[src/rtl/hsem_lock_arb.sv]
// HSEM semaphore lock table with a round-robin two-core LOCK/UNLOCK arbiter.
// Each operation takes three cycles: accept (IDLE), table update (EXEC), response (RESP).
module hsem_lock_arb #(
  parameter int unsigned NUM_SEM      = 8,
  parameter int unsigned ID_WIDTH     = 5,
  parameter int unsigned SEMERR_WIDTH = 32
) (
  input  logic                    hclk,
  input  logic                    hreset,
  input  logic                    req_vld_0,
  input  logic                    req_op_0,
  input  logic [ID_WIDTH-1:0]     req_id_0,
  output logic                    req_rdy_0,
  output logic                    resp_vld_0,
  output logic                    resp_ok_0,
  output logic [SEMERR_WIDTH-1:0] semerr_0,
  output logic                    free_ntf_0,
  input  logic                    req_vld_1,
  input  logic                    req_op_1,
  input  logic [ID_WIDTH-1:0]     req_id_1,
  output logic                    req_rdy_1,
  output logic                    resp_vld_1,
  output logic                    resp_ok_1,
  output logic [SEMERR_WIDTH-1:0] semerr_1,
  output logic                    free_ntf_1,
  input  logic                    rel_all_0,
  input  logic                    rel_all_1,
  output logic [NUM_SEM-1:0]      sem_lock,
  output logic [NUM_SEM-1:0]      sem_owner
);

  typedef enum logic [1:0] {StIdle, StExec, StResp} state_e;

  state_e                r_state, w_state_nxt;
  logic                  r_last_grant;
  logic                  r_core;
  logic                  r_op;
  logic [ID_WIDTH-1:0]   r_id;
  logic [NUM_SEM-1:0]    r_lock, r_owner, r_wait0, r_wait1;
  logic [NUM_SEM-1:0]    w_lock_nxt, w_owner_nxt, w_wait0_nxt, w_wait1_nxt;
  logic                  r_ok, w_ok_nxt;
  logic [1:0]            r_err, w_err_nxt;
  logic                  r_ntf0, r_ntf1, w_ntf0_nxt, w_ntf1_nxt;

  logic                  w_rel_any;
  logic                  w_gnt;
  logic                  w_gnt_core;
  logic [NUM_SEM-1:0]    w_rel0_mask, w_rel1_mask;
  logic                  w_id_ok;
  logic [NUM_SEM-1:0]    w_oh;
  logic                  w_held;
  logic                  w_owner_bit;
  logic                  w_self;

  // Release requests pre-empt arbitration; on a tie the core not granted last wins.
  assign w_rel_any  = rel_all_0 | rel_all_1;
  assign w_gnt_core = (req_vld_0 & req_vld_1) ? ~r_last_grant : req_vld_1;
  assign w_gnt      = (r_state == StIdle) & ~w_rel_any & (req_vld_0 | req_vld_1);

  assign w_rel0_mask = rel_all_0 ? (r_lock & ~r_owner) : '0;
  assign w_rel1_mask = rel_all_1 ? (r_lock & r_owner) : '0;

  assign w_id_ok     = 32'(r_id) < NUM_SEM;
  assign w_oh        = w_id_ok ? ({{(NUM_SEM-1){1'b0}}, 1'b1} << r_id) : '0;
  assign w_held      = |(r_lock & w_oh);
  assign w_owner_bit = |(r_owner & w_oh);
  assign w_self      = w_held & (w_owner_bit == r_core);

  always_ff @(posedge hclk or posedge hreset) begin
    if (hreset) begin
      r_state <= StIdle;
    end else begin
      r_state <= w_state_nxt;
    end
  end

  always_comb begin
    w_state_nxt = r_state;
    unique case (r_state)
      StIdle:  if (w_gnt) w_state_nxt = StExec;
      StExec:  w_state_nxt = StResp;
      StResp:  w_state_nxt = StIdle;
      default: w_state_nxt = StIdle;
    endcase
  end

  always_comb begin
    req_rdy_0  = w_gnt & ~w_gnt_core;
    req_rdy_1  = w_gnt & w_gnt_core;
    resp_vld_0 = (r_state == StResp) & ~r_core;
    resp_vld_1 = (r_state == StResp) & r_core;
    resp_ok_0  = resp_vld_0 & r_ok;
    resp_ok_1  = resp_vld_1 & r_ok;
    semerr_0   = resp_vld_0 ? SEMERR_WIDTH'(r_err) : '0;
    semerr_1   = resp_vld_1 ? SEMERR_WIDTH'(r_err) : '0;
    free_ntf_0 = r_ntf0;
    free_ntf_1 = r_ntf1;
    sem_lock   = r_lock;
    sem_owner  = r_owner;
  end

  always_ff @(posedge hclk or posedge hreset) begin
    if (hreset) begin
      r_last_grant <= 1'b1;
      r_core       <= 1'b0;
      r_op         <= 1'b0;
      r_id         <= '0;
    end else if (w_gnt) begin
      r_last_grant <= w_gnt_core;
      r_core       <= w_gnt_core;
      r_op         <= w_gnt_core ? req_op_1 : req_op_0;
      r_id         <= w_gnt_core ? req_id_1 : req_id_0;
    end
  end

  always_comb begin
    w_lock_nxt  = r_lock;
    w_owner_nxt = r_owner;
    w_wait0_nxt = r_wait0;
    w_wait1_nxt = r_wait1;
    w_ok_nxt    = r_ok;
    w_err_nxt   = r_err;
    w_ntf0_nxt  = 1'b0;
    w_ntf1_nxt  = 1'b0;
    if (r_state == StIdle) begin
      // A waiter on the other core is told its semaphore came free.
      w_lock_nxt  = r_lock & ~(w_rel0_mask | w_rel1_mask);
      w_owner_nxt = r_owner & ~w_rel1_mask;
      w_ntf0_nxt  = |(w_rel1_mask & r_wait0);
      w_ntf1_nxt  = |(w_rel0_mask & r_wait1);
      w_wait0_nxt = r_wait0 & ~w_rel1_mask;
      w_wait1_nxt = r_wait1 & ~w_rel0_mask;
    end else if (r_state == StExec) begin
      w_ok_nxt  = 1'b0;
      w_err_nxt = 2'd0;
      if (!w_id_ok) begin
        w_err_nxt = 2'd1;
      end else if (r_op) begin
        if (!w_held) begin
          w_lock_nxt  = r_lock | w_oh;
          w_owner_nxt = r_core ? (r_owner | w_oh) : (r_owner & ~w_oh);
          w_ok_nxt    = 1'b1;
          if (r_core) w_wait1_nxt = r_wait1 & ~w_oh;
          else        w_wait0_nxt = r_wait0 & ~w_oh;
        end else if (w_self) begin
          w_err_nxt = 2'd3;
        end else if (r_core) begin
          w_wait1_nxt = r_wait1 | w_oh;
        end else begin
          w_wait0_nxt = r_wait0 | w_oh;
        end
      end else if (w_self) begin
        w_lock_nxt  = r_lock & ~w_oh;
        w_owner_nxt = r_owner & ~w_oh;
        w_ok_nxt    = 1'b1;
        if (r_core) begin
          w_ntf0_nxt  = |(r_wait0 & w_oh);
          w_wait0_nxt = r_wait0 & ~w_oh;
        end else begin
          w_ntf1_nxt  = |(r_wait1 & w_oh);
          w_wait1_nxt = r_wait1 & ~w_oh;
        end
      end else begin
        w_err_nxt = 2'd2;
      end
    end
  end

  always_ff @(posedge hclk or posedge hreset) begin
    if (hreset) begin
      r_lock  <= '0;
      r_owner <= '0;
      r_wait0 <= '0;
      r_wait1 <= '0;
      r_ok    <= 1'b0;
      r_err   <= 2'd0;
      r_ntf0  <= 1'b0;
      r_ntf1  <= 1'b0;
    end else begin
      r_lock  <= w_lock_nxt;
      r_owner <= w_owner_nxt;
      r_wait0 <= w_wait0_nxt;
      r_wait1 <= w_wait1_nxt;
      r_ok    <= w_ok_nxt;
      r_err   <= w_err_nxt;
      r_ntf0  <= w_ntf0_nxt;
      r_ntf1  <= w_ntf1_nxt;
    end
  end

endmodule

[config.mk]
export PLATFORM = ihp-sg13g2
export DESIGN_NAME = hsem_lock_arb
export DESIGN_NICKNAME = d
export VERILOG_FILES = /design/src/rtl/hsem_lock_arb.sv
export SDC_FILE = /design/constraint.sdc
export NUM_CORES = 1
export LEC_CHECK = 0
export ABC_AREA = 1
export BUFFER_PORTS_ARGS = -buffer_cell sg13g2_buf_2
export CORE_MARGIN = 35
export CORE_UTILIZATION = 49
export DETAILED_ROUTE_END_ITERATION = 10
export PLACE_DENSITY = 0.78
export REMOVE_ABC_BUFFERS = 1
export SLEW_MARGIN = 20
export SYNTH_ARGS = -nofsm -noshare
export SYNTH_HDL_FRONTEND = slang
export SYNTH_SLANG_ARGS = --single-unit
[constraint.sdc]
create_clock -name hclk -period 1.4 [get_ports hclk]
set_input_delay 0.07 -clock hclk [delete_from_list [all_inputs] [get_ports hclk]]
set_output_delay 0.07 -clock hclk [all_outputs]
set_load 0.02 [all_outputs]
==> impl_summary.txt, run 1 <==
----------------------------------------------------
[Outcome]
  Status ... finished, violations left
  Failing checks ... setup timing

[STA]
  Number of hold violations in the final report ... 0
  Final slew viol count ... 0
  Number of endpoints failing setup at the final stage ... 36
  Post-route setup slack ... -275 ps
  Maximum clock rate ... 597 MHz
  Setup repair after global routing missed its margin ... yes
  Setup clock skew after layout ... around 9.7 ps
  Tcrit/Tclk final ... 1.20
  Slew at the pin with the worst max-slew slack ... 259 ps
  WHS ... 12.7 ps
  Post-layout minimum cycle time ... 1670 ps
  Max-fanout violation count ... 0
  Worst rel slew slack ... 0.897

[Global route]
  First-pass GRT wire length ... 27.8 mm
  Total global-route track usage ... 0.0726
  Via count of the first global-routing pass ... 3862
  Initial antenna violation count ... 0
  GRT overflow ... 0
  Largest net degree at the start of global routing ... 9

[Route]
  Highest routed metal layer ... Metal5
  Routed length on Metal3 ... 8.32 mm
  Post-route antenna net violation count ... 0
  Post-route DRC ... 0
  Metal2 wire length ... between 9 and 10 mm
  Via/cell ratio ... 5.82
  Sum of Metal4 wire segment lengths after detailed routing ... 1.07 mm
  Total wirelength of the detailed-routed design ... 18.7 mm
  First-pass iteration count of the detailed router ... 5
  Via count ... between 4000 and 5000
  Initial DRC Count ... 426
  Wire length per cell ... 26.9 µm

[Critical path]
  Worst setup path category ... register to register
  Crit path DAT ... around 1800 ps
  Max Fanout on Critical Path ... 5
  Endpoint type of the worst setup path ... register
  FF-to-FF Start ... r_id[0]
  Category of the worst setup path launch point ... register
  Crit path from ... r_id[0]
  Required arrival time at the worst endpoint ... around 1500 ps
  FF-to-FF path depth ... 16

[Layout]
  Share of cells above drive strength 1 ... 0.194
  Filler-free cell count of the finished design ... 696
  Area added between synthesis and finish ... 25.5%
  Final layout net count ... roughly 720
  Final cell utilization of the core ... 0.636
  Count of antenna diodes in the layout ... 0

[Job]
  Max-cap check violation count ... 0

[Power]
  Peak ir drop on the vdd network ... 0.00965 V
  Total Power Consumption ... 3.94 mW
  Power Dens Cells ... 502 nW/µm²
  Total leakage power ... approximately 320 nW

[Yosys]
  YS warnings ... 1
  Post-synth top area share ... 0.368
  Synthesis-stage register bit count ... 47
  Sequential fraction of the synthesis area ... 0.368
  Top cells by area in the synthesized netlist ... sg13g2_dfrbpq_1 (37%), sg13g2_nand2_1 (13%), sg13g2_nand3_1 (8.7%)
  Post-synth design cell area ... 6270 µm²
  Most area-hungry cell type in the Yosys netlist ... sg13g2_dfrbpq_1
  Synth unique cells ... 28
  Number of instances in the synthesized netlist ... 539
  Synthesized area per cell ... ~12 µm²

[Hold path]
  Hold Path Depth ... 3
  Source of the worst hold timing path ... req_id_0[4]
  Hold Crit Class ... primary input to register

[Placement]
  Port bufs ... 45
  Routability-driven placement congestion ratio ... 0.540
  Dpl ws ... -265 ps
  Post-DP HPWL ... 15.4 mm
  Cell Count Post-Placement ... roughly 660

[CTS]
  Number of buffers on the longest clock path ... 2
  Number of buffers created by CTS ... 9
  Number of sinks on the clock net ... 47
  Number of levels in the clock H-tree ... 3
  Worst skew pair latency ... 240 ps
  Post-CTS clock slew at the launch and capture registers of the worst setup and hold paths ... 50 ps
  CTS tree ... built
  Clock root buffer master ... sg13g2_buf_4

[Floorplan]
  Die X-Extent ... 183 µm
  Initial cell density of the core ... 0.507
  Std-Cell Rows ... 29
  Tap cell instance count ... 0
  Ports placed on the boundary ... about 110
  Core region area ... 12400 µm²
  Full die area ... 33500 µm²
  Die Span Y ... 183 µm

----------------------------------------------------
[cell usage in the layout, fill, tap and decap left out, types with 2 or more instances in the layout]
master / count
sg13g2_nor3_1: 7
sg13g2_nand2_1: 82
sg13g2_nor3_2: 2
sg13g2_nor2b_1: 6
sg13g2_buf_8: 5
sg13g2_and2_1: 4
sg13g2_inv_1: 64
sg13g2_buf_4: 13
sg13g2_inv_2: 3
sg13g2_nor2_2: 10
sg13g2_a22oi_1: 23
sg13g2_nand4_1: 5
sg13g2_a21oi_2: 2
sg13g2_o21ai_1: 42
sg13g2_nand2_2: 42
sg13g2_nand2b_1: 12
sg13g2_nand3b_1: 2
sg13g2_nor2_1: 31
sg13g2_buf_1: 99
sg13g2_dlygate4sd3_1: 3
sg13g2_inv_4: 2
sg13g2_tielo: 60
sg13g2_dfrbpq_1: 43
sg13g2_buf_2: 50
sg13g2_nand3_1: 60
sg13g2_a21oi_1: 15
sg13g2_dfrbpq_2: 4
[where the power goes]
group / switching (mW) / internal (mW)
Sequential: 0.112 / 2.09
Combinational: 0.748 / 0.463
Clock: 0.296 / 0.239
[repair_timing]
action	4_1_cts	5_1_grt
endpoints found under the hold margin	2	1
gates cloned	0	0
hold buffers	2	1
endpoints found under the setup margin	36	37
gates resized for setup	28	26
pin swaps	14	16
setup buffers	17	11
[layer usage]
metal	up-vias	track usage
Metal4	8	0.000778
Metal5	-	0
Metal1	1984	-
Metal2	1830	0.180
Metal3	232	0.116
[cell type report]
cell class              instances  area (µm²)
fillers                       682        4500
multi-input cells             349        3150
flip-flops and latches         47        2310
repair buffers                162        1440
tie cells                      60         435
inverters                      68         386
clock buffers                   9         131
clock inverters                 1        5.44
[worst max-delay path, stage by stage, from the launching register on]
cell and delay, ps:
sg13g2_dfrbpq_2 210, sg13g2_inv_2 40, sg13g2_nand3_1 150, sg13g2_nor2_2 160
sg13g2_inv_2 60, sg13g2_o21ai_1 100, sg13g2_nor2_1 70, sg13g2_nand2_2 50
sg13g2_nand3_1 130, sg13g2_nand2_2 70, sg13g2_nand2_2 70, sg13g2_nor2_2 110
sg13g2_nand2_2 90, sg13g2_nand2_2 80, sg13g2_buf_1 90, sg13g2_nand2_2 50
sg13g2_nand2_2 40
[worst paths after layout]
check / slack, ps / end
worst max-delay path: -270 / r_wait1[5]
worst min-delay path: 10 / r_id[4]
worst max register to register: -270 / r_wait1[5]
worst min register to register: 300 / r_err[1]
max in group asynchronous: 860 / sem_owner[2]
min in group asynchronous: 250 / r_wait0[3]
[registers in the layout, indices dropped and copies added, names as in the netlist]
register	flops
free_ntf_0	1
free_ntf_1	1
r_core	1
r_err	2
r_id	5
r_last_grant	1
r_ok	1
r_op	1
r_state	2
r_wait0	8
r_wait1	8
sem_lock	8
sem_owner	8
[Yosys cell counts, drive strengths merged]
cell and instances:
a21oi 17, a221oi 1, a22oi 23, and2 4, and3 1, buf 74
dfrbpq 47, inv 68, nand2 124, nand2b 12, nand3 60, nand3b 2
nand4 5, nor2 41, nor2b 7, nor3 9, nor4 1, o21ai 42
tielo 1
[stage by stage]
step / TNS (ps) / area [µm²]
6_report: -7730 / 7860
5_1_grt: -11920 / 7860
4_1_cts: -4530 / 7640
3_5_place_dp: -7600 / 7260
3_3_place_gp: -5570 / 7260
2_1_floorplan: -22740 / 6130
[kinds of logic (layout without fill, tap and decap cells)]
logic type             Yosys count  count (layout)  synth area share
AO/OA/AOI/OAI                   83              83             0.128
AND/OR/NAND/NOR                266             266             0.352
flip-flops                      47              47             0.368
buffers and inverters          142             240             0.151
other                            1              60           0.00116
Power figures use the tool's default switching activity.
==> inputs of run 2 (changes only) <==
ABC_AREA = 0   (was 1)
CORE_UTILIZATION = 50   (was 49)
==> run 2 against run 1 <==
Net effect:
- the run still ends with setup timing unresolved
- global-route usage rose by 0.79 points
- synthesized cell count shrank 4.6%
- power grew 11%
- combinational power increased by 32%
- via count increased by 7.3%
- die area grew 4.2%
- largest cell class unchanged
==> impl_summary.txt, run 2 <==
----------------------------------------------------
[STA]
  Maximum clock rate ... 664 MHz (+11%)
  Max-fanout violation count ... 0 (unchanged)
  Post-route setup slack ... -106 ps (+169 ps)
  Number of endpoints failing setup at the final stage ... 33 (-8.3%)
  Final slew viol count ... 0 (unchanged)
  WHS ... 27.5 ps (+14.8 ps)
  Setup repair after global routing missed its margin ... yes
  Tcrit/Tclk final ... 1.08 (-0.121)
  Setup clock skew after layout ... 5.07 ps (-4.60 ps)
  Slew at the pin with the worst max-slew slack ... 367 ps (+108 ps)
  Number of hold violations in the final report ... 0 (unchanged)
  Post-layout minimum cycle time ... 1510 ps (-169 ps)
  Worst rel slew slack ... 0.854 (-0.0429)

[Critical path]
  Max Fanout on Critical Path ... 6 (+1)
  Crit path DAT ... 1630 ps (-160 ps)
  Category of the worst setup path launch point ... register
  Worst setup path category ... register to register
  Required arrival time at the worst endpoint ... 1520 ps (about the same)
  Endpoint type of the worst setup path ... register
  FF-to-FF path depth ... 10 (-6)

[Floorplan]
  Die Span Y ... 187 µm (+2.1%)
  Full die area ... 34900 µm² (+4.2%)
  Std-Cell Rows ... 30 (+3.4%)
  Core region area ... 13200 µm² (+7.0%)
  Die X-Extent ... 187 µm (+2.1%)
  Ports placed on the boundary ... 106 (unchanged)
  Tap cell instance count ... 0 (unchanged)
  Initial cell density of the core ... 0.516 (+0.00951)

[Yosys]
  Synthesized area per cell ... 13.3 µm² (+14%)
  Complex-gate fraction of the synthesized area ... 0.201 (+0.0732)
  Most numerous cell in the Yosys netlist ... sg13g2_buf_1
  Portion of netlist area occupied by mux cells ... 0.0295 (+0.0295)
  Sequential fraction of the synthesis area ... 0.337 (-0.0303)
  Most area-hungry cell type in the Yosys netlist ... sg13g2_dfrbpq_1
  Xor/xnor cell area share of the yosys netlist ... 0 (unchanged)
  Synthesis-stage register bit count ... 47 (unchanged)
  Share of synthesized cell area in and, or, nand and nor gates ... 0.274 (-0.0782)
  Post-synth top area share ... 0.337 (-0.0303)
  YS warnings ... 1 (unchanged)
  Synth unique cells ... 37 (+32%)
  Number of instances in the synthesized netlist ... 514 (-4.6%)
  Main flop type after synthesis ... sg13g2_dfrbpq_1
  Top cells by area in the synthesized netlist ... sg13g2_dfrbpq_1 (34%), sg13g2_buf_1 (8.8%), sg13g2_o21ai_1 (5.8%)
  Largest family of logic cells by synthesized area ... simple AND/OR/NAND/NOR gates
  Post-synth design cell area ... 6830 µm² (+9.0%)
  Top cell types by occurrence after synthesis ... sg13g2_buf_1 (83), sg13g2_dfrbpq_1 (47), sg13g2_o21ai_1 (44)

[CTS]
  Number of buffers created by CTS ... 9 (unchanged)
  Post-CTS clock slew at the launch and capture registers of the worst setup and hold paths ... 50 ps (about the same)
  Number of levels in the clock H-tree ... 3 (unchanged)
  Worst skew pair latency ... 240 ps (about the same)
  CTS tree ... built
  Number of sinks on the clock net ... 47 (unchanged)
  Clock root buffer master ... sg13g2_buf_4
  Number of buffers on the longest clock path ... 2 (unchanged)

[Route]
  Post-route antenna net violation count ... 0 (unchanged)
  Sum of Metal4 wire segment lengths after detailed routing ... 2.21 mm (+110%)
  Via/cell ratio ... 6.61 (+13%)
  First-pass iteration count of the detailed router ... 4 (-1)
  Via count ... 4348 (+7.3%)
  Routed length on Metal3 ... 9.87 mm (+19%)
  Wire length per cell ... 32.5 µm (+21%)
  Highest routed metal layer ... Metal5
  Total wirelength of the detailed-routed design ... 21.4 mm (+14%)
  Initial DRC Count ... 341 (-20%)
  Post-route DRC ... 0 (unchanged)
  Metal2 wire length ... 9.19 mm (-0.93%)

[Placement]
  Dpl ws ... -145 ps (+120 ps)
  Cell Count Post-Placement ... 634 (-3.8%)
  Post-DP HPWL ... 17.5 mm (+14%)
  Port bufs ... 45 (unchanged)
  Routability-driven placement congestion ratio ... 0.581 (+7.6%)

[Layout]
  Most used cells in the layout excluding fill and tap cells ... sg13g2_buf_1 (99), sg13g2_buf_2 (65), sg13g2_tielo (60)
  Filler-free cell count of the finished design ... 658 (-5.5%)
  Fill cell total of the finished layout ... 731 (+7.2%)
  Final layout net count ... 677 (-5.3%)
  Share of cells above drive strength 1 ... 0.182 (-0.0116)
  Area added between synthesis and finish ... 18.9%
  Most common cell after layout, fill and taps aside ... sg13g2_buf_1
  Count of antenna diodes in the layout ... 0 (unchanged)
  Final cell utilization of the core ... 0.614 (-0.0222)

[Global route]
  Via count of the first global-routing pass ... 4187 (+8.4%)
  Total global-route track usage ... 0.0804 (+0.00790)
  GRT overflow ... 0 (unchanged)
  First-pass GRT wire length ... 30.8 mm (+11%)
  Largest net degree at the start of global routing ... 9 (unchanged)
  Initial antenna violation count ... 0 (unchanged)

[Hold path]
  Hold Path Depth ... 3 (unchanged)
  Hold Crit Class ... primary input to register

[Job]
  Max-cap check violation count ... 0 (unchanged)

[Outcome]
  Failing checks ... setup timing
  Status ... finished, violations left

[Power]
  Total Power Consumption ... 4.36 mW (+11%)
  Peak ir drop on the vdd network ... 0.00741 V (-23%)
  Total leakage power ... 361 nW (+14%)
  Power Dens Cells ... 538 nW/µm² (+7.2%)

----------------------------------------------------
-- run 2: cell type report --
cell class	instances	area [µm²]	share of cell area
clock inverter	1	5.44	0.000671
tie	60	435	0.0536
timing repair buffer	176	1560	0.193
multi-input combinational	337	3520	0.434
sequential	47	2310	0.284
clock buffer	9	131	0.0161
inverter	28	154	0.0190
-- run 2: kinds of logic (layout without fill, tap and decap cells) --
group	count (synthesis)	in the layout
simple gates	200	200
mux	10	10
buf+inv	129	214
other cells	1	60
compound gates	127	127
flops	47	47
-- run 2: critical path, stage by stage, from the launching register on --
cell             delay (ps)
sg13g2_dfrbpq_2         220
sg13g2_mux2_1           170
sg13g2_and4_1           110
sg13g2_nor4_2           190
sg13g2_buf_2            160
sg13g2_nand3_1           90
sg13g2_buf_4            100
sg13g2_nand3_1           50
sg13g2_buf_4            120
sg13g2_buf_1            110
sg13g2_o21ai_1           70
-- run 2: repair_timing --
action,4_1_cts,5_1_grt
pin swaps,18,17
setup endpoints to repair,39,41
gates resized for setup,17,12
hold buffers,0,0
setup buffers,9,6
-- run 2: worst paths after layout --
path / start / end / slack, ps
max: r_id[0] / sem_owner[5] / -110
max reg2reg: r_id[0] / sem_owner[5] / -110
min: req_id_1[0] / r_id[0] / 30
max in group asynchronous: hreset / r_wait1[6] / 830
min in group asynchronous: hreset / r_id[4] / 150
min reg2reg: r_err[0] / r_err[0] / 320
-- run 2: power by group --
group | internal (mW) | switching (mW) | total, mW
registers | 2.08 | 0.154 | 2.23
clock network | 0.239 | 0.301 | 0.540
logic | 0.634 | 0.962 | 1.60
total | 2.95 | 1.42 | 4.36
-- run 2: metrics by stage --
step	TNS, ps	instance area (µm²)
final	-2410	8120
after CTS	-672	8000
after global placement	-605	7720
after global routing	-4260	8120
after detailed placement	-2730	7720
after floorplan	-5510	6340
-- run 2: routing by layer --
layer,global-route usage,vias up
Metal1,-,2004
Metal2,0.188,1983
Metal3,0.135,343
Metal4,0.00485,18
Metal5,0.000204,-
==> inputs of run 3 (changes only) <==
GPL_TIMING_DRIVEN = 0   (was not set)
SKIP_CTS_REPAIR_TIMING = 1   (was not set)
==> run 3 against run 2 <==
Net effect:
- the flow still finishes with violations (setup timing)
- sequential cell count stayed put
- count of clock-buffer cells in the layout stayed put
- critical path type unchanged
- non-clock buffer count is 38 lower
==> impl_summary.txt, run 3 (same netlist as run 2, synthesis figures left out) <==
----------------------------------------------------
[Placement]
  Post-DP HPWL ... 16.0 mm (-8.8%)
  Routability-driven placement congestion ratio ... 0.576 (-0.74%)
  Dpl ws ... -740 ps (-595 ps)
  Port bufs ... 45 (unchanged)

[Route]
  Post-route DRC ... 0 (unchanged)
  Wire length per cell ... 33.5 µm (+3.0%)
  Post-route antenna net violation count ... 0 (unchanged)
  Total wirelength of the detailed-routed design ... 20.8 mm (-3.0%)
  Sum of Metal4 wire segment lengths after detailed routing ... 2.03 mm (-8.5%)
  Metal2 wire length ... 9.07 mm (-1.3%)
  Routed length on Metal3 ... 9.56 mm (-3.1%)
  Highest routed metal layer ... Metal5
  Via count ... 4209 (-3.2%)
  Via/cell ratio ... 6.79 (+2.7%)
  First-pass iteration count of the detailed router ... 4 (unchanged)
  Initial DRC Count ... 347 (+1.8%)

[Global route]
  GRT overflow ... 0 (unchanged)
  Initial antenna violation count ... 0 (unchanged)
  Via count of the first global-routing pass ... 3783 (-9.6%)
  Largest net degree at the start of global routing ... 9 (unchanged)
  First-pass GRT wire length ... 28.7 mm (-6.8%)
  Total global-route track usage ... 0.0747 (-0.00573)

[Floorplan]
  Core region area ... 13200 µm² (unchanged)
  Die Span Y ... 187 µm (unchanged)
  Ports placed on the boundary ... 106 (unchanged)
  Initial cell density of the core ... 0.516 (unchanged)
  Die X-Extent ... 187 µm (unchanged)
  Full die area ... 34900 µm² (unchanged)
  Tap cell instance count ... 0 (unchanged)
  Std-Cell Rows ... 30 (unchanged)

[STA]
  Post-route setup slack ... -266 ps (-161 ps)
  Setup TNS ... -6410 ps (-4000 ps)
  Slew at the pin with the worst max-slew slack ... 372 ps (+4.67 ps)
  Worst rel slew slack ... 0.852 (-0.00186)
  Max-fanout violation count ... 0 (unchanged)
  Post-layout minimum cycle time ... 1670 ps (+161 ps)
  Setup repair after global routing missed its margin ... yes
  Tcrit/Tclk final ... 1.19 (+0.115)
  Setup clock skew after layout ... 7.34 ps (+2.27 ps)
  Number of hold violations in the final report ... 0 (unchanged)
  Number of endpoints failing setup at the final stage ... 46 (+39%)
  Final slew viol count ... 0 (unchanged)
  Maximum clock rate ... 600 MHz (-9.6%)

[Layout]
  Final layout net count ... 639 (-5.6%)
  Most common cell after layout, fill and taps aside ... sg13g2_buf_1
  Area added between synthesis and finish ... 17.0%
  Share of cells above drive strength 1 ... 0.208 (+0.0257)
  Most used cells in the layout excluding fill and tap cells ... sg13g2_buf_1 (62), sg13g2_tielo (60), sg13g2_buf_2 (55)
  Count of antenna diodes in the layout ... 0 (unchanged)

[Critical path]
  Max Fanout on Critical Path ... 7 (+1)
  Endpoint type of the worst setup path ... register
  FF-to-FF path depth ... 10 (unchanged)
  Required arrival time at the worst endpoint ... 1470 ps (-50 ps)
  Worst setup path category ... register to register
  Category of the worst setup path launch point ... register
  Crit path DAT ... 1740 ps (+110 ps)

[Hold path]
  Hold Path Depth ... 3 (unchanged)
  Hold Crit Class ... primary input to register

[Power]
  Total Power Consumption ... 4.25 mW (-2.7%)
  Peak ir drop on the vdd network ... 0.00824 V (+11%)
  Power Dens Cells ... 532 nW/µm² (-1.1%)
  Pint ... 2.88 mW (-2.2%)
  Clock share of power ... 0.130 (+0.006)
  Total leakage power ... 377 nW (+4.6%)
  Switching part of the total power ... 0.321 (-0.00370)
  Logic pwr share ... 0.330 (-0.036)
  Power dissipated by switching net loads ... 1.36 mW (-3.8%)
  Part of the power in registers ... 0.540 (+0.029)

[CTS]
  Number of buffers on the longest clock path ... 2 (unchanged)
  Worst skew pair latency ... 240 ps (about the same)
  Number of levels in the clock H-tree ... 3 (unchanged)
  Number of buffers created by CTS ... 9 (unchanged)
  Number of sinks on the clock net ... 47 (unchanged)
  CTS tree ... built
  Post-CTS clock slew at the launch and capture registers of the worst setup and hold paths ... 50 ps (about the same)
  Clock root buffer master ... sg13g2_buf_4

[Job]
  Max-cap check violation count ... 0 (unchanged)

[Outcome]
  Failing checks ... setup timing
  Status ... finished, violations left

----------------------------------------------------
run 3: worst paths after layout:
path                             start           to  slack [ps]
min in group asynchronous       hreset  sem_lock[6]         260
setup / recovery               r_id[2]   free_ntf_1        -270
hold / removal             req_id_1[3]      r_id[3]          30
max in group asynchronous       hreset         r_ok         830
setup reg to reg               r_id[2]   free_ntf_1        -270
hold reg to reg               r_err[1]     r_err[1]         330
run 3: power by group through the flow:
stage	Combinational, mW	Sequential (mW)	Clock, mW
after floorplan	0.692	2.32	0
after global placement	0.976	2.35	0
after detailed placement	1.16	2.27	0
after CTS	1.17	2.25	0.556
after global routing	1.51	2.31	0.615
final	1.40	2.29	0.553
run 3: through the flow:
step	hold WS [ps]	util	area, µm²	std cells
2_1_floorplan	203	-	6340	472
3_3_place_gp	266	0.510	6740	517
3_5_place_dp	268	0.533	7050	559
4_1_cts	18.5	0.543	7190	569
5_1_grt	9.31	0.604	7990	620
6_report	29.1	0.604	7990	620
run 3: layer usage:
layer   track usage  up-vias
Metal5            0        -
Metal4      0.00408       14
Metal3        0.127      356
Metal2        0.173     1903
Metal1            -     1936
run 3: worst max-delay path, cell delays in order, from the launching register on:
cell	delay [ps]
sg13g2_dfrbpq_2	220
sg13g2_buf_8	100
sg13g2_mux2_1	160
sg13g2_mux4_1	210
sg13g2_buf_4	110
sg13g2_buf_8	70
sg13g2_and2_1	100
sg13g2_nand3_1	140
sg13g2_buf_1	120
sg13g2_nand2b_1	90
sg13g2_a221oi_1	190
run 3: cell type report:
class / count / area, µm²
repair buffers: 138 / 1400
flip-flops and latches: 47 / 2320
tie cells: 60 / 435
clock buffers: 9 / 131
inverters: 28 / 156
fillers: 697 / 5240
multi-input cells: 337 / 3540
clock inverters: 1 / 5.44
